[config.mk]
export PLATFORM = ihp-sg13g2
export DESIGN_NAME = pipeline_stall_ctrl
export DESIGN_NICKNAME = d
export VERILOG_FILES = /design/src/rtl/pipeline_stall_ctrl.sv
export SDC_FILE = /design/constraint.sdc
export NUM_CORES = 1
export LEC_CHECK = 0
export BUFFER_PORTS_ARGS = -buffer_cell sg13g2_buf_2
export CAP_MARGIN = 20
export CORE_UTILIZATION = 40
export CTS_CLUSTER_DIAMETER = 40
export DETAILED_ROUTE_END_ITERATION = 16
export PLACE_DENSITY = 0.61
export SLEW_MARGIN = 10
export SYNTH_ARGS = -nofsm -noshare
export SYNTH_HDL_FRONTEND = slang
export SYNTH_SLANG_ARGS = --single-unit
[constraint.sdc]
create_clock -name CLK -period 1.31 [get_ports CLK]
set_clock_uncertainty 0.1 [all_clocks]
set_input_delay 0.3275 -clock CLK [delete_from_list [all_inputs] [get_ports CLK]]
set_output_delay 0.3275 -clock CLK [all_outputs]
set_load 0.05 [all_outputs]
[src/rtl/pipeline_stall_ctrl.sv]
// Turns hazard-unit load-use / branch stall requests into PC and pipeline latch
// controls, with one-cycle service acknowledges, a stall counter and a branch timeout.
module pipeline_stall_ctrl #(
  parameter int LU_STALL_CYCLES = 2,
  parameter int JU_MAX_CYCLES   = 4,
  parameter int CNT_W           = 8
) (
  input  logic             CLK,
  input  logic             RST,
  input  logic             load_use_req,
  input  logic             jump_use_req,
  input  logic             ihit,
  input  logic             dmem_busy,
  input  logic             branch_resolved,
  input  logic             branch_taken,
  output logic             pc_en,
  output logic             ifid_en,
  output logic             ifid_flush,
  output logic             idex_flush,
  output logic             lu_done,
  output logic             ju_done,
  output logic             ju_timeout,
  output logic [CNT_W-1:0] stall_count
);

  localparam logic [1:0] IDLE    = 2'd0;
  localparam logic [1:0] LU_HOLD = 2'd1;
  localparam logic [1:0] JU_HOLD = 2'd2;

  localparam logic [3:0] LU_INIT = 4'(LU_STALL_CYCLES - 1);
  localparam logic [3:0] JU_INIT = 4'(JU_MAX_CYCLES - 1);
  localparam logic [CNT_W-1:0] CNT_MAX = {CNT_W{1'b1}};
  localparam logic [CNT_W-1:0] CNT_ONE = {{(CNT_W-1){1'b0}}, 1'b1};

  logic [1:0] state, state_nxt;
  logic [3:0] counter, counter_nxt;
  logic       lu_done_nxt, ju_done_nxt, timeout_set;
  logic       req_mask;

  // A done pulse masks requests for one cycle because the hazard unit's
  // registered request only drops a cycle after it sees the acknowledge.
  assign req_mask = lu_done | ju_done;

  always_comb begin
    state_nxt   = state;
    counter_nxt = counter;
    lu_done_nxt = 1'b0;
    ju_done_nxt = 1'b0;
    timeout_set = 1'b0;
    pc_en       = 1'b0;
    ifid_en     = 1'b0;
    ifid_flush  = 1'b0;
    idex_flush  = 1'b0;

    if (!dmem_busy) begin
      case (state)
        IDLE: begin
          // The request cycle already behaves as the first stall cycle.
          if (load_use_req && !req_mask) begin
            idex_flush = 1'b1;
            if (ihit && LU_INIT == 4'd0) begin
              lu_done_nxt = 1'b1;
            end else begin
              state_nxt   = LU_HOLD;
              counter_nxt = ihit ? LU_INIT - 4'd1 : LU_INIT;
            end
          end else if (jump_use_req && !req_mask) begin
            idex_flush = 1'b1;
            if (ihit && JU_INIT == 4'd0) begin
              timeout_set = 1'b1;
              ju_done_nxt = 1'b1;
            end else begin
              state_nxt   = JU_HOLD;
              counter_nxt = ihit ? JU_INIT - 4'd1 : JU_INIT;
            end
          end else begin
            pc_en   = ihit;
            ifid_en = ihit;
          end
        end

        LU_HOLD: begin
          idex_flush = 1'b1;
          if (ihit) begin
            if (counter == 4'd0) begin
              state_nxt   = IDLE;
              lu_done_nxt = 1'b1;
            end else begin
              counter_nxt = counter - 4'd1;
            end
          end
        end

        JU_HOLD: begin
          if (branch_resolved) begin
            pc_en       = 1'b1;
            ifid_flush  = branch_taken;
            ifid_en     = !branch_taken;
            state_nxt   = IDLE;
            ju_done_nxt = 1'b1;
          end else begin
            idex_flush = 1'b1;
            if (ihit) begin
              if (counter == 4'd0) begin
                timeout_set = 1'b1;
                state_nxt   = IDLE;
                ju_done_nxt = 1'b1;
              end else begin
                counter_nxt = counter - 4'd1;
              end
            end
          end
        end

        default: state_nxt = IDLE;
      endcase
    end
  end

  always_ff @(posedge CLK) begin
    if (RST) begin
      state       <= IDLE;
      counter     <= 4'd0;
      lu_done     <= 1'b0;
      ju_done     <= 1'b0;
      ju_timeout  <= 1'b0;
      stall_count <= '0;
    end else begin
      state   <= state_nxt;
      counter <= counter_nxt;
      lu_done <= lu_done_nxt;
      ju_done <= ju_done_nxt;
      if (timeout_set) ju_timeout <= 1'b1;
      // idex_flush is already forced low while dmem_busy freezes the pipeline.
      if (idex_flush && ihit && stall_count != CNT_MAX)
        stall_count <= stall_count + CNT_ONE;
    end
  end

endmodule
[ihp-sg13g2_excerpts/config.mk]
# Some lines of ihp-sg13g2/config.mk
# A value set with ?= is a default, which the design's own settings replace.
export DONT_USE_CELLS += \
sg13g2_lgcp_1 \
sg13g2_sighold \
sg13g2_slgcp_1 \
sg13g2_dfrbp_2
export IO_PLACER_V ?= Metal2
export IO_PLACER_H ?= Metal3
export MIN_ROUTING_LAYER    ?= Metal2
export MAX_ROUTING_LAYER    ?= Metal5
[ihp-sg13g2_excerpts/tech.lef]
# Some lines of ihp-sg13g2/lef/sg13g2_tech.lef
LAYER Metal2
  TYPE ROUTING ;
  DIRECTION VERTICAL ;
  PITCH 0.48 ;
  WIDTH 0.20 ;
END Metal2
LAYER Metal3
  TYPE ROUTING ;
  DIRECTION HORIZONTAL ;
  PITCH 0.42 ;
  WIDTH 0.20 ;
END Metal3
LAYER Metal4
  TYPE ROUTING ;
  DIRECTION VERTICAL ;
  PITCH 0.48 ;
  WIDTH 0.20 ;
END Metal4
LAYER Metal5
  TYPE ROUTING ;
  DIRECTION HORIZONTAL ;
  PITCH 0.42 ;
  WIDTH 0.20 ;
END Metal5
# Some lines of ihp-sg13g2/lef/sg13g2_stdcell.lef
SITE CoreSite
  CLASS CORE ;
  SIZE 0.48 BY 3.78 ;
END CoreSite
[ihp-sg13g2_excerpts/setRC.tcl]
# Some lines of ihp-sg13g2/setRC.tcl
# kohm/um and pF/um, for estimates until the routed wires are extracted.
set_layer_rc -layer Metal2 -resistance 2.53519E-03 -capacitance 1.69121E-04
set_layer_rc -layer Metal3 -resistance 1.54329E-03 -capacitance 1.82832E-04
set_layer_rc -layer Metal4 -resistance 6.31424E-04 -capacitance 1.66454E-04
set_layer_rc -layer Metal5 -resistance 6.84051E-04 -capacitance 8.57431E-05
set_wire_rc -signal -resistance 2.07259E-03 -capacitance 1.73072E-04
set_wire_rc -clock -resistance 2.48603E-03 -capacitance 1.44812E-04
[ihp-sg13g2_excerpts/cells.lib]
/* Parts of the Liberty data used for synthesis and timing (excerpt, values as in the source). It
   holds, for a selection of cell families, the type with the most total area after synthesis of the
   first run. It also covers part of the worst setup path after synthesis of the first run. Some of
   that path's arcs have their delay table, with only the index points near the path's slews and
   loads. Where several tables fit an arc's edges, the slowest sets its delay; tables that set no
   delay on this path are left out. Further tables are examples, with their first few index points
   only. Other cells, attributes and tables are omitted. */
/* ihp-sg13g2/lib/sg13g2_stdcell_typ_1p20V_25C.lib */
library (sg13g2_stdcell_typ_1p20V_25C) {
  delay_model : table_lookup;
  capacitive_load_unit (1,pf);
  leakage_power_unit : "1pW";
  time_unit : "1ns";
  voltage_unit : "1V";
  input_threshold_pct_fall : 50;
  input_threshold_pct_rise : 50;
  nom_temperature : 25;
  nom_voltage : 1.2;
  output_threshold_pct_fall : 50;
  output_threshold_pct_rise : 50;
  slew_lower_threshold_pct_fall : 20;
  slew_lower_threshold_pct_rise : 20;
  slew_upper_threshold_pct_fall : 80;
  slew_upper_threshold_pct_rise : 80;
  operating_conditions (sg13g2_stdcell_typ_1p20V_25C) {
    process : 1;
    temperature : 25;
    voltage : 1.2;
  }
  power_lut_template (POWER_7x7ds1) {
    variable_1 : input_transition_time;
    variable_2 : total_output_net_capacitance;
  }
  lu_table_template (TIMING_DELAY_7x7ds1) {
    variable_1 : input_net_transition;
    variable_2 : total_output_net_capacitance;
  }
  power_lut_template (passive_POWER_7x1ds1) {
    variable_1 : input_transition_time;
  }
  cell (sg13g2_a21oi_1) {
    area : 9.072;
    cell_leakage_power : 114.477;
    pin (Y) {
      direction : "output";
      function : "!((A1*A2)+B1)";
      max_capacitance : 0.3;
      timing () {
        related_pin : "A2";
        timing_sense : negative_unate;
        timing_type : combinational;
        cell_rise (TIMING_DELAY_7x7ds1) {
          index_1 ("0.0186, 0.0966");
          index_2 ("0.001, 0.0234, 0.039");
          values ( \
            "0.0549455, 0.186451, 0.276798", \
            "0.0831245, 0.219637, 0.310125" \
          );
        }
      }
      timing () {
        related_pin : "B1";
        timing_sense : negative_unate;
        timing_type : combinational;
        when : "(A1 * !A2)";
        cell_fall (TIMING_DELAY_7x7ds1) {
          index_1 ("0.0186, 0.0966, 0.174");
          index_2 ("0.001, 0.0234");
          values ( \
            "0.0222611, 0.0743531", \
            "0.0440485, 0.120523", \
            "0.0556424, 0.155019" \
          );
        }
      }
      internal_power () {
        related_pin : "B1";
        rise_power (POWER_7x7ds1) {
          index_1 ("0.0186, 0.0966, 0.174");
          index_2 ("0.001, 0.0234");
          values ( \
            "0.00220478, 0.00264468", \
            "0.00214634, 0.00240001", \
            "0.00229774, 0.00232475" \
          );
        }
      }
    }
    pin (A1) {
      direction : "input";
      capacitance : 0.00301392;
    }
    pin (A2) {
      direction : "input";
      capacitance : 0.00304949;
    }
    pin (B1) {
      direction : "input";
      capacitance : 0.00287829;
    }
  }
  cell (sg13g2_dfrbpq_1) {
    area : 48.9888;
    cell_leakage_power : 510.516;
    pin (Q) {
      direction : "output";
      function : "IQ";
      max_capacitance : 0.3;
      timing () {
        related_pin : "CLK";
        timing_sense : non_unate;
        timing_type : rising_edge;
        cell_fall (TIMING_DELAY_7x7ds1) {
          index_1 ("0.0186, 0.0966, 0.174");
          index_2 ("0.0234, 0.039, 0.0648");
          values ( \
            "0.209118, 0.243731, 0.300859", \
            "0.246853, 0.281603, 0.338701", \
            "0.272107, 0.306819, 0.363899" \
          );
        }
      }
    }
    pin (CLK) {
      direction : "input";
      capacitance : 0.00276968;
      internal_power () {
        rise_power (passive_POWER_7x1ds1) {
          index_1 ("0.0186, 0.0966");
          values ( \
            "0.0110468, 0.0106605" \
          );
        }
      }
    }
    pin (D) {
      direction : "input";
      capacitance : 0.00141962;
    }
    pin (RESET_B) {
      direction : "input";
      capacitance : 0.00508666;
    }
    ff (IQ,IQN) {
      clear : "RESET_B'";
      clocked_on : "CLK";
      next_state : "D";
    }
  }
  cell (sg13g2_nand2_1) {
    area : 7.2576;
    pin (Y) {
      direction : "output";
      function : "!(A*B)";
      max_capacitance : 0.3;
      timing () {
        related_pin : "A";
        timing_sense : negative_unate;
        timing_type : combinational;
        cell_fall (TIMING_DELAY_7x7ds1) {
          index_1 ("0.0966, 0.174");
          index_2 ("0.001, 0.0234");
          values ( \
            "0.0529312, 0.165599", \
            "0.0657727, 0.201198" \
          );
        }
      }
    }
    pin (A) {
      direction : "input";
      capacitance : 0.00288593;
    }
    pin (B) {
      direction : "input";
      capacitance : 0.00297812;
    }
  }
  cell (sg13g2_nand3_1) {
    area : 9.072;
    cell_leakage_power : 87.1848;
    pin (Y) {
      direction : "output";
      function : "!(A*B*C)";
      max_capacitance : 0.3;
    }
    pin (A) {
      direction : "input";
      capacitance : 0.00287977;
    }
    pin (B) {
      direction : "input";
      capacitance : 0.00300949;
    }
    pin (C) {
      direction : "input";
      capacitance : 0.00297917;
    }
  }
  cell (sg13g2_nor2_1) {
    area : 7.2576;
    cell_leakage_power : 82.9235;
    pin (Y) {
      direction : "output";
      function : "!(A+B)";
      max_capacitance : 0.3;
      timing () {
        related_pin : "B";
        timing_sense : negative_unate;
        timing_type : combinational;
        cell_rise (TIMING_DELAY_7x7ds1) {
          index_1 ("0.0186, 0.0966");
          index_2 ("0.039, 0.0648");
          values ( \
            "0.257977, 0.406183", \
            "0.293381, 0.442158" \
          );
        }
      }
    }
    pin (A) {
      direction : "input";
      capacitance : 0.00304068;
    }
    pin (B) {
      direction : "input";
      capacitance : 0.00291906;
    }
  }
  cell (sg13g2_nor2_2) {
    area : 10.8864;
    pin (Y) {
      direction : "output";
      function : "!(A+B)";
      max_capacitance : 0.3;
      timing () {
        related_pin : "A";
        timing_sense : negative_unate;
        timing_type : combinational;
        cell_rise (TIMING_DELAY_7x7ds1) {
          index_1 ("0.0966, 0.174, 0.3294");
          index_2 ("0.001, 0.0234, 0.039");
          values ( \
            "0.0627281, 0.136898, 0.183051", \
            "0.0745904, 0.16073, 0.209575", \
            "0.0886413, 0.198483, 0.254663" \
          );
        }
      }
    }
    pin (A) {
      direction : "input";
      capacitance : 0.00580332;
    }
    pin (B) {
      direction : "input";
      capacitance : 0.00560432;
    }
  }
  cell (sg13g2_o21ai_1) {
    area : 9.072;
    cell_leakage_power : 126.64;
    pin (Y) {
      direction : "output";
      function : "!((A1+A2)*B1)";
      max_capacitance : 0.3;
    }
    pin (A1) {
      direction : "input";
      capacitance : 0.00337155;
    }
    pin (A2) {
      direction : "input";
      capacitance : 0.0033406;
    }
    pin (B1) {
      direction : "input";
      capacitance : 0.00320963;
    }
  }
}
# Use of the excerpt's cells after synthesis of the first run

Instances and area:

| cell                          | number | area (µm²) |
|---|---|---|
| dfrbpq_1                      | 17     | 832.8 |
| a21oi_1                       | 17     | 154.2 |
| nand3_1                       | 14     | 127.0 |
| nor2_1                        | 17     | 123.4 |
| o21ai_1                       | 9      | 81.6 |
| nand2_1                       | 9      | 65.3 |
| nor2_2                        | 1      | 10.9 |
| types not in the excerpt (22) | 57     | 589.7 |
| all cells                     | 141    | 1985.0 |

# Cell delays on the worst setup path before layout of the first run

OpenSTA, ideal clock, no wires.

Path type: register to output
Clock arrival at the launching flip-flop: 0.0000 ns

Arc by arc:

| cell     | timing arc | edges        | slew at the input (ns) | fanout | load (pF) | arc delay (ns) | output arrival (ns) |
|---|---|---|---|---|---|---|---|
| dfrbpq_1 | CLK -> Q   | rise -> fall | 0.0000                 | 3      | 0.0583    | 0.2775         | 0.2775 |
| nor2_2   | A -> Y     | fall -> rise | 0.1827                 | 7      | 0.0211    | 0.1538         | 0.4313 |
| nand2_1  | A -> Y     | rise -> fall | 0.1293                 | 3      | 0.0087    | 0.1005         | 0.5318 |
| a21oi_1  | A2 -> Y    | fall -> rise | 0.0788                 | 1      | 0.0030    | 0.0885         | 0.6203 |
| a21oi_1  | B1 -> Y    | rise -> fall | 0.0639                 | 1      | 0.0028    | 0.0404         | 0.6607 |
| nor2_1   | B -> Y     | fall -> rise | 0.0561                 | 1      | 0.0500    | 0.3383         | 0.9990 |

Data arrival time: 0.9990 ns
Data required time: 0.8825 ns
Setup slack: -0.1165 ns

==> results of run 1 <==
[registers in the layout, indices dropped and copies added, names as in the netlist]
register	count
state	2
ju_timeout	1
stall_count	8
ju_done	1
lu_done	1
counter	4
[power by group through the flow]
stage	clock, uW	combinational (uW)	sequential [uW]
2_1_floorplan	0	117	745
3_3_place_gp	0	178	739
3_5_place_dp	0	180	739
4_1_cts	288	197	731
5_1_grt	310	237	735
6_report	277	214	734
[cells in the mapped netlist]
cell type   n
nor3_2      1
nand2b_1    4
nor2_1     17
nand3_1    14
or2_1       5
xor2_1      1
a221oi_1    2
inv_1       9
buf_4       2
and4_1      3
buf_2       1
buf_1       2
and3_1      1
nand4_1     4
nand3b_1    3
buf_8       1
xnor2_1     1
dfrbpq_1   17
mux2_1      1
nor2b_1     2
nor3_1      6
or3_1       1
nor4_1      3
o21ai_1     9
and2_1      3
nor2_2      1
nand2_1     9
tiehi       1
a21oi_1    17
[worst paths after layout]
check | startpoint | cells after the start | to | slack, ps
setup / recovery | load_use_req | 6 | pc_en | -60
hold / removal | ju_timeout | 2 | ju_timeout | 190
setup reg to reg | state[0] | 8 | stall_count[1] | 120
hold reg to reg | ju_timeout | 2 | ju_timeout | 190
[routing by layer]
metal | wire length [um] | track usage
Metal2 | 2300 | 0.149
Metal3 | 1830 | 0.0911
Metal4 | 97 | 0
Metal5 | 0 | 0
[tightest hold or removal path: stages, from the launching register on]
cell      delay (ps)
dfrbpq_1         180
a21oi_1           50
nor2_1            30
[what timing repair did]
action                                 4_1_cts  5_1_grt
resized for setup                           14       13
setup endpoints to repair                    4        9
endpoints found under the hold margin        0        0
cloned                                       0        0
setup buffers                                1        6
pin swaps                                    2       11
[through the flow]
stage           util  total power (uW)
3_3_place_gp   0.516               917
3_5_place_dp   0.516               919
2_1_floorplan      -               861
4_1_cts        0.557              1220
6_report       0.584              1230
5_1_grt        0.584              1280
[cell families (layout without fill, tap and decap cells)]
group,Yosys count,after routing,synth area share
AND/OR/NAND/NOR,77,77,0.356
AO/OA/AOI/OAI,28,28,0.133
flip-flops,17,17,0.420
buffers and inverters,15,76,0.0631
XOR/XNOR,2,2,0.0146
other,1,17,0.00366
multiplexers,1,1,0.00914
[area by class of cell]
cell class / count / area (um2) / area share
sequential: 17 / 840 / 0.301
clock buffer: 5 / 72.6 / 0.0260
timing repair buffer: 59 / 635 / 0.228
tie: 17 / 123 / 0.0443
clock inverter: 3 / 16.3 / 0.00586
inverter: 9 / 49.0 / 0.0176
multi-input combinational: 108 / 1050 / 0.377
==> metrics.md, run 1 <==
| Metric | Value |
|---|---|
| Sequential Power Share | `0.599` |
| Total placed instance area | `0.00246 mm2` |
| Synthesized instance count | `141` |
| Slowest cell on the critical path | `nand3b_1` |
| Final Routed Wirelength | `4230 um` |
| Bufs on Longest Clock Path | `2` |
| Post-place setup slack | `-107 ps` |
| Post-layout nets | `225` |
| Cell internal pwr | `966 uW` |
| Hold WS | `187 ps` |
| CTS Root Buffer Type | `buf_4` |
| DPL Wire Length | `3250 um` |
| Worst Path Max Fanout | `3` |
| Total of endpoints with negative setup slack in the final report | `2` |
| Pre-Repair DR Iteration Count | `5` |
| Critical Path AT | `940 ps` |
| Core Box Area | `0.00477 mm2` |
| Maximum single-stage delay on the critical path | `160 ps` |
| Capturing element type of the critical path | `primary output` |
| Number of warning messages in the yosys log | `1` |
| Cell taking the most area after synthesis | `dfrbpq_1` |
| Peak clock frequency supported by timing | `0.730 GHz` |
| Fraction of the yosys area taken by sequential cells | `0.420` |
| Tap cell instance count | `0` |
| Cell-by-cell listing of the critical path | `buf_16, or2_1, nand2_2, nand3b_1, a21oi_2, buf_8` |
| Number of buffers inserted for hold repair after clock tree synthesis | `0` |
| Count of unique library cells instantiated by Yosys | `29` |
| Part of the cycle the worst path needs | `1.05` |
| Net switching power | `259 uW` |
| Leading post-synthesis cells by cell area | `dfrbpq_1 42%, a21oi_1 7.8%, nand3_1 6.4%, nor2_1 6.2%, o21ai_1 4.1%` |
| Detail Route Antenna Nets | `0` |
| Total DRC errors in the routed layout | `0` |
| Number of instances in the placed design | `203` |
| Register bit total from synthesis | `17` |
| Portion of synthesized cell area occupied by the leading cell type | `0.420` |
| Number of DRC violations after detailed-routing iteration 0 | `159` |
| Final worst setup slack | `-59.1 ps` |
| Final standard cell area without fillers | `0.00279 mm2` |
| Outcome | `finished with violations` |
| Routed wirelength normalized by instance count | `19.4 um` |
| PwrDens | `440 mW/mm2` |
| Global-route wire length before repair | `7040 um` |
| Die Span Y | `105 um` |
| TritonCTS clock tree | `built` |
| Site row count | `18` |
| Clock group share of total power | `0.226` |
| Fillers | `282` |
| Global routing usage summed across all routing layers | `0.0582` |
| Signed area change from the synthesized netlist to the final layout | `40.4%` |
| Maximum resistive drop on vdd | `4.40 mV` |
| Starting utilization of the core area | `0.416` |
| Combinational cell fraction of total power | `0.175` |
| Clock latency at the later pin of the worst-skew pair | `190 ps` |
| Initial antenna violation count | `0` |
| Synth Area per Inst | `14.1 um2` |
| Family with the most delay on the worst path | `simple AND/OR/NAND/NOR gates` |
| Buf/Inv on CP | `2` |
| Commonest non-fill, non-tap cells in the layout | `31 x buf_1, 19 x buf_2, 17 x tiehi` |
| Reg clk slew, reported paths | `40 ps` |
| Final max-slew violation count | `0` |
| DR vias | `1135` |
| Area of the mapped netlist | `0.00198 mm2` |
| Setup repair after global routing missed its margin | `true` |
| Remaining global-route overflow | `0` |
| Via density per instance | `5.21` |
| Fraction of layout cells with a size suffix above 1 | `0.211` |
| Required time at the worst-slack endpoint | `880 ps` |
| Io pins | `23` |
| Cell leakage power | `0.138 uW` |
| Maximum number of pins on one net before global-route repair | `9` |
| Area of the die | `0.0111 mm2` |
| Switching share of total power | `0.212` |
| Most common cell after layout, fill and taps aside | `buf_1` |
| Port bufs | `22` |
| Number of hold violations in the final report | `0` |
| DIE WIDTH | `105 um` |
| # H-tree levels | `2` |
| Number of global-route vias before repair | `1190` |
| Max-cap violation count | `0` |
| Kind of critical path | `in -> out` |
| Setup TNS | `-117 ps` |
| Post-Layout Cell Count | `218` |
| Antenna Cells | `0` |
| Slew at the pin closest to its max-slew limit | `302 ps` |
| Classification of the worst-slack hold path | `reg -> reg` |
| Final min period | `1370 ps` |
| Routability-driven placement congestion ratio | `0.498` |
| Number of clock sinks | `17` |
| Rel. slew slack | `0.880` |
| Violated checks | `negative setup slack` |
| Type of element launching the critical path | `primary input` |
| Number of buffers inserted during clock tree synthesis | `5` |
| Pins over their fanout limit | `0` |
Note: power is estimated with default switching activity, not from simulation.
==> inputs of run 2 (changes only) <==
Settings changed: CORE_ASPECT_RATIO set to 1.2.
==> run 2 against run 1 <==
Against the previous run:
- the run still ends with negative setup slack unresolved
- total power shrank 0.95%
- critical path type unchanged
- via count is 7.8% higher
- first-iteration DRC count decreased by 42%
- utilization decreased by 2.0 points
- clock power decreased by 1%
- worst hold slack lost 1.1 ps
- sequential share of layout area rose by 0.64 points
- critical endpoint unchanged
- global-route usage about the same
- fmax is 2.2% higher
- wire length shrank 0.69%
- non-clock buffer count down 8
==> metrics.md, run 2 (synthesis results as in run 1) <==
| Metric | Value |
|---|---|
| Rel. slew slack | `0.879 (was 0.880)` |
| Core Box Area | `0.00483 mm2 (was 0.00477 mm2)` |
| Max-cap violation count | `0 (unchanged)` |
| Cell internal pwr | `959 uW (was 966 uW)` |
| Clock group share of total power | `0.225 (was 0.226)` |
| Tap cell instance count | `0 (unchanged)` |
| Starting utilization of the core area | `0.411 (was 0.416)` |
| Number of DRC violations after detailed-routing iteration 0 | `92 (was 159)` |
| Maximum resistive drop on vdd | `6.79 mV (was 4.40 mV)` |
| Worst-case register-to-register setup slack | `110 ps (was 120 ps)` |
| Worst Path Max Fanout | `3 (unchanged)` |
| Clock latency at the later pin of the worst-skew pair | `190 ps (about the same)` |
| Via density per instance | `5.82 (was 5.21)` |
| Critical Path AT | `910 ps (was 940 ps)` |
| Bufs on Longest Clock Path | `2 (unchanged)` |
| Number of clock sinks | `17 (unchanged)` |
| Net switching power | `255 uW (was 259 uW)` |
| Detail Route Antenna Nets | `0 (unchanged)` |
| Signed area change from the synthesized netlist to the final layout | `37.2% (was 40.4%)` |
| Maximum number of pins on one net before global-route repair | `9 (unchanged)` |
| Pre-Repair DR Iteration Count | `4 (was 5)` |
| Metal4 track utilization from global routing | `0.00440 (was 0)` |
| Commonest non-fill, non-tap cells in the layout | `22 x buf_1, 19 x buf_2, 17 x tiehi (was 31 x buf_1, 19 x buf_2, 17 x tiehi)` |
| DPL Wire Length | `3260 um (was 3250 um)` |
| Routed wirelength normalized by instance count | `20.0 um (was 19.4 um)` |
| Io pins | `23 (unchanged)` |
| Post-Layout Cell Count | `210 (was 218)` |
| Global routing usage summed across all routing layers | `0.0583 (was 0.0582)` |
| Switching share of total power | `0.210 (was 0.212)` |
| Total of endpoints with negative setup slack in the final report | `2 (unchanged)` |
| Fraction of layout cells with a size suffix above 1 | `0.224 (was 0.211)` |
| Total DRC errors in the routed layout | `0 (unchanged)` |
| Violated checks | `negative setup slack (unchanged)` |
| Final Routed Wirelength | `4200 um (was 4230 um)` |
| Biggest regs | `stall_count (8), counter (4), state (2) (unchanged)` |
| RR Endpoint | `counter[1] (was stall_count[1])` |
| Area of the die | `0.0111 mm2 (about the same)` |
| Number of buffers inserted during clock tree synthesis | `5 (unchanged)` |
| Classification of the worst-slack hold path | `reg -> reg (unchanged)` |
| Overall power after layout | `1210 uW (was 1230 uW)` |
| Metal2 layer usage reported by global route | `0.158 (was 0.149)` |
| Outcome | `finished with violations (unchanged)` |
| Setup repair after global routing missed its margin | `true (unchanged)` |
| CTS Root Buffer Type | `buf_4 (unchanged)` |
| Type of element launching the critical path | `primary input (unchanged)` |
| Number of global-route vias before repair | `1188 (was 1190)` |
| Cell leakage power | `0.145 uW (was 0.138 uW)` |
| Maximum single-stage delay on the critical path | `150 ps (was 160 ps)` |
| Flip-flop count of the largest register, all copies and words added | `8 (unchanged)` |
| Metal3 WL | `1640 um (was 1830 um)` |
| # H-tree levels | `2 (unchanged)` |
| Antenna Cells | `0 (unchanged)` |
| Beginning of the critical path | `jump_use_req (was load_use_req)` |
| TritonCTS clock tree | `built (unchanged)` |
| Initial antenna violation count | `0 (unchanged)` |
| Remaining global-route overflow | `0 (unchanged)` |
| Pins over their fanout limit | `0 (unchanged)` |
| Capturing element type of the critical path | `primary output (unchanged)` |
| Number of instances in the placed design | `198 (was 203)` |
| Metal2 routed wirelength after detailed routing | `2390 um (was 2300 um)` |
| Sequential Power Share | `0.604 (was 0.599)` |
| Cell-by-cell listing of the critical path | `buf_16, or2_1, nand2_2, nand3b_1, a21oi_2, buf_8 (unchanged)` |
| Crit path capture | `pc_en (unchanged)` |
| Required time at the worst-slack endpoint | `880 ps (about the same)` |
| Global route hottest layer | `Metal2 (unchanged)` |
| Reg2reg start | `ju_done (was state[0])` |
| Final max-slew violation count | `0 (unchanged)` |
| Kind of critical path | `in -> out (unchanged)` |
| Site row count | `20 (was 18)` |
| Hold WS | `186 ps (was 187 ps)` |
| Peak clock frequency supported by timing | `0.747 GHz (was 0.730 GHz)` |
| Final min period | `1340 ps (was 1370 ps)` |
| Global-route track usage on Metal3 | `0.0797 (was 0.0911)` |
| DR vias | `1223 (was 1135)` |
| R2R cell count | `8 (unchanged)` |
| Post-place setup slack | `-126 ps (was -107 ps)` |
| Final worst setup slack | `-29.1 ps (was -59.1 ps)` |
| Die Span Y | `112 um (was 105 um)` |
| Largest reg by FF count | `stall_count (unchanged)` |
| Port bufs | `22 (unchanged)` |
| Reg clk slew, reported paths | `40 ps (about the same)` |
| Wire length on Metal4 | `166 um (was 97 um)` |
| Part of the cycle the worst path needs | `1.02 (was 1.05)` |
| Most common cell after layout, fill and taps aside | `buf_1 (unchanged)` |
| Combinational cell fraction of total power | `0.171 (was 0.175)` |
| Slowest cell on the critical path | `nand3b_1 (unchanged)` |
| Slew at the pin closest to its max-slew limit | `303 ps (was 302 ps)` |
| Number of hold violations in the final report | `0 (unchanged)` |
| Global-route wire length before repair | `7010 um (was 7040 um)` |
| PwrDens | `446 mW/mm2 (was 440 mW/mm2)` |
| Post-layout nets | `217 (was 225)` |
| DIE WIDTH | `99.3 um (was 105 um)` |
| Routability-driven placement congestion ratio | `0.490 (was 0.498)` |
-- run 2: routing by layer --
| metal | vias up | share of wire |
|---|---|---|
| Metal5 | - | 0.00071 |
| Metal4 | 2 | 0.040 |
| Metal3 | 44 | 0.39 |
| Metal2 | 551 | 0.57 |
| Metal1 | 626 | - |
-- run 2: worst min-delay path by stage --
| stage | start | end | cells after the start |
|---|---|---|---|
| 6_report | ju_timeout | ju_timeout | 2 |
| 5_1_grt | RST | state[0] | 2 |
| 4_1_cts | ju_timeout | ju_timeout | 2 |
| 3_5_place_dp | ju_timeout | ju_timeout | 2 |
| 3_3_place_gp | ju_timeout | ju_timeout | 2 |
| 2_1_floorplan | counter[3] | counter[3] | 2 |
-- run 2: repair_timing --
item | CTS | global route
gates resized for setup | 17 | 8
setup buffers | 3 | 1
hold buffers | 0 | 0
setup endpoints to repair | 4 | 10
pin swaps | 5 | 1
-- run 2: per-stage QoR --
stage	cell area (um2)	utilization	TNS, ps
6_report	2720	0.564	-56.7
5_1_grt	2720	0.564	-169
4_1_cts	2650	0.550	-22.4
3_5_place_dp	2420	0.502	-893
3_3_place_gp	2420	0.502	-696
2_1_floorplan	2100	-	-189
-- run 2: critical path: cells and delay by family --
kind / cells / cell delay (ps)
AO/OA/AOI/OAI: 1 / 110
buffers and inverters: 2 / 170
AND/OR/NAND/NOR: 3 / 300
-- run 2: power by group through the flow --
stage               Sequential, uW  Clock (uW)  Combinational (uW)
CTS                            733         280                 197
global route                   734         304                 228
floorplan                      745           0                 117
finish                         733         273                 208
detailed placement             740           0                 175
global placement               740           0                 173
-- run 2: layout make-up --
type,instances,area (um2)
Fill cell,284,2100
Clock buffer,5,72.6
Clock inverter,3,16.3
Tie cell,17,123
Multi-Input combinational cell,108,1050
Inverter,9,50.8
Timing Repair Buffer,51,572
Sequential cell,17,838
==> inputs of run 3 (changes only) <==
Settings changed: BUFFER_PORTS_ARGS -buffer_cell sg13g2_buf_2 to -buffer_cell sg13g2_buf_1.
==> run 3 against run 2 <==
Against the previous run:
- the flow still finishes with violations (negative setup slack)
- die area unchanged
- critical path depth is the same
- via count up 0.74%
- clock power about the same
- fmax fell by 0.56%
==> metrics.md, run 3 (synthesis results as in run 1) <==
| Metric | Value |
|---|---|
| Number of hold violations in the final report | `0 (unchanged)` |
| Type of element launching the critical path | `primary input (unchanged)` |
| Fraction of layout cells with a size suffix above 1 | `0.142 (was 0.224)` |
| Required time at the worst-slack endpoint | `880 ps (about the same)` |
| DIE WIDTH | `99.3 um (unchanged)` |
| Tap cell instance count | `0 (unchanged)` |
| Most common cell after layout, fill and taps aside | `buf_1 (unchanged)` |
| Final min period | `1350 ps (was 1340 ps)` |
| Detail Route Antenna Nets | `0 (unchanged)` |
| Cell-by-cell listing of the critical path | `buf_16, or2_1, nand2_2, nand3b_1, a21oi_2, buf_8 (unchanged)` |
| Critical Path AT | `920 ps (was 910 ps)` |
| # H-tree levels | `2 (unchanged)` |
| Max-cap violation count | `0 (unchanged)` |
| Fillers | `278 (was 284)` |
| Pins over their fanout limit | `0 (unchanged)` |
| PwrDens | `443 mW/mm2 (was 446 mW/mm2)` |
| Bufs on Longest Clock Path | `2 (unchanged)` |
| Biggest regs | `stall_count (8), counter (4), state (2) (unchanged)` |
| Number of DRC violations after detailed-routing iteration 0 | `156 (was 92)` |
| Maximum number of pins on one net before global-route repair | `9 (unchanged)` |
| Final standard cell utilization of the core | `0.570 (was 0.564)` |
| Initial antenna violation count | `0 (unchanged)` |
| Pre-Repair DR Iteration Count | `4 (unchanged)` |
| Remaining global-route overflow | `0 (unchanged)` |
| Slowest cell on the critical path | `nand3b_1 (unchanged)` |
| Number of global-route vias before repair | `1193 (was 1188)` |
| Part of the cycle the worst path needs | `1.03 (was 1.02)` |
| Slew at the pin closest to its max-slew limit | `271 ps (was 303 ps)` |
| Post-layout nets | `225 (was 217)` |
| Maximum single-stage delay on the critical path | `140 ps (was 150 ps)` |
| Setup TNS | `-54.8 ps (was -56.7 ps)` |
| Setup repair after global routing missed its margin | `true (unchanged)` |
| DR vias | `1232 (was 1223)` |
| Antenna Cells | `0 (unchanged)` |
| Capturing element type of the critical path | `primary output (unchanged)` |
| Outcome | `finished with violations (unchanged)` |
| Global routing usage summed across all routing layers | `0.0575 (was 0.0583)` |
| Site row count | `20 (unchanged)` |
| Worst Path Max Fanout | `3 (unchanged)` |
| Kind of critical path | `in -> out (unchanged)` |
| Core Box Area | `0.00483 mm2 (unchanged)` |
| Global-route wire length before repair | `6940 um (was 7010 um)` |
| Number of buffers inserted during clock tree synthesis | `5 (unchanged)` |
| Total of endpoints with negative setup slack in the final report | `2 (unchanged)` |
| Reg clk slew, reported paths | `40 ps (about the same)` |
| Io pins | `23 (unchanged)` |
| Final worst setup slack | `-36.7 ps (was -29.1 ps)` |
| Routability-driven placement congestion ratio | `0.491 (was 0.490)` |
| Final max-slew violation count | `0 (unchanged)` |
| Buf/Inv on CP | `2 (unchanged)` |
| Classification of the worst-slack hold path | `reg -> reg (unchanged)` |
| Final Routed Wirelength | `4300 um (was 4200 um)` |
| Largest reg by FF count | `stall_count (unchanged)` |
| TritonCTS clock tree | `built (unchanged)` |
| Routed wirelength normalized by instance count | `19.7 um (was 20.0 um)` |
| Rel. slew slack | `0.892 (was 0.879)` |
| Clock latency at the later pin of the worst-skew pair | `190 ps (about the same)` |
| Family with the most delay on the worst path | `simple AND/OR/NAND/NOR gates (unchanged)` |
| Number of buffers inserted for hold repair after clock tree synthesis | `0 (unchanged)` |
| Die Span Y | `112 um (unchanged)` |
| Total DRC errors in the routed layout | `0 (unchanged)` |
| Commonest non-fill, non-tap cells in the layout | `48 x buf_1, 17 x tiehi (was 22 x buf_1, 19 x buf_2, 17 x tiehi)` |
| Area of the die | `0.0111 mm2 (unchanged)` |
| Cell leakage power | `0.144 uW (was 0.145 uW)` |
| Violated checks | `negative setup slack (unchanged)` |
| Number of clock sinks | `17 (unchanged)` |
| Starting utilization of the core area | `0.411 (unchanged)` |
| Peak clock frequency supported by timing | `0.743 GHz (was 0.747 GHz)` |
| CTS Root Buffer Type | `buf_4 (unchanged)` |
| DPL Wire Length | `3270 um (was 3260 um)` |
| Port bufs | `22 (unchanged)` |
| Maximum resistive drop on vdd | `4.93 mV (was 6.79 mV)` |
| Flip-flop count of the largest register, all copies and words added | `8 (unchanged)` |
| Signed area change from the synthesized netlist to the final layout | `38.7% (was 37.2%)` |
| Via density per instance | `5.65 (was 5.82)` |
==> run 3: cell types whose count changed in the layout (fill, tap and decap cells not counted), moves of 2 or more <==
cell    before  now
nor3_2       1    3
buf_1       22   48
buf_2       19    3
nor3_1       6    4
==> run 3: worst paths after layout <==
check               start        endpoint  slack, ps  cells after the start
max          load_use_req           pc_en        -40                      6
min            ju_timeout      ju_timeout        180                      2
max reg2reg      state[0]  stall_count[7]         80                      7
min reg2reg    ju_timeout      ju_timeout        180                      2
==> run 3: tightest hold or removal path: cells and delay by family (launching register included) <==
kind / cells / cell delay, ps
flip-flops: 1 / 180
AO/OA/AOI/OAI: 1 / 40
AND/OR/NAND/NOR: 1 / 30
==> run 3: power breakdown <==
group	switching, uW	internal [uW]	total (uW)
sequential	10.8	724	734
combinational	121	89.1	210
clock	127	147	274
==> run 3: repair_timing <==
item                                    CTS  global route
setup buffers                             2             5
resized for setup                         5            15
hold endpoints to repair                  0             0
endpoints found under the setup margin    4            14
pin swaps                                 3            12
==> run 3: per-layer routing <==
layer / wire, um / share of wire / track usage
Metal5: 0 / 0 / 0
Metal4: 248 / 0.058 / 0
Metal3: 1630 / 0.38 / 0.0787
Metal2: 2420 / 0.56 / 0.161
==> run 3: metrics by stage <==
stage	area [um2]	hold WS (ps)	total power, uW	instances	setup slack, ps
floorplan	2100	158	861	157	-98.7
global placement	2490	174	923	204	-59.7
detailed placement	2490	176	924	204	-92.9
CTS	2600	186	1200	213	-57.1
global route	2750	204	1270	218	-92.9
finish	2750	183	1220	218	-36.7
==> run 3: area by class of cell <==
| cell class | instances | area, um2 | area share |
|---|---|---|---|
| clock buffers | 5 | 72.6 | 0.0264 |
| clock inverters | 3 | 16.3 | 0.00593 |
| inverters | 9 | 49.0 | 0.0178 |
| multi-input cells | 108 | 1080 | 0.391 |
| flip-flops and latches | 17 | 838 | 0.305 |
| tie cells | 17 | 123 | 0.0448 |
| repair buffers | 59 | 577 | 0.210 |
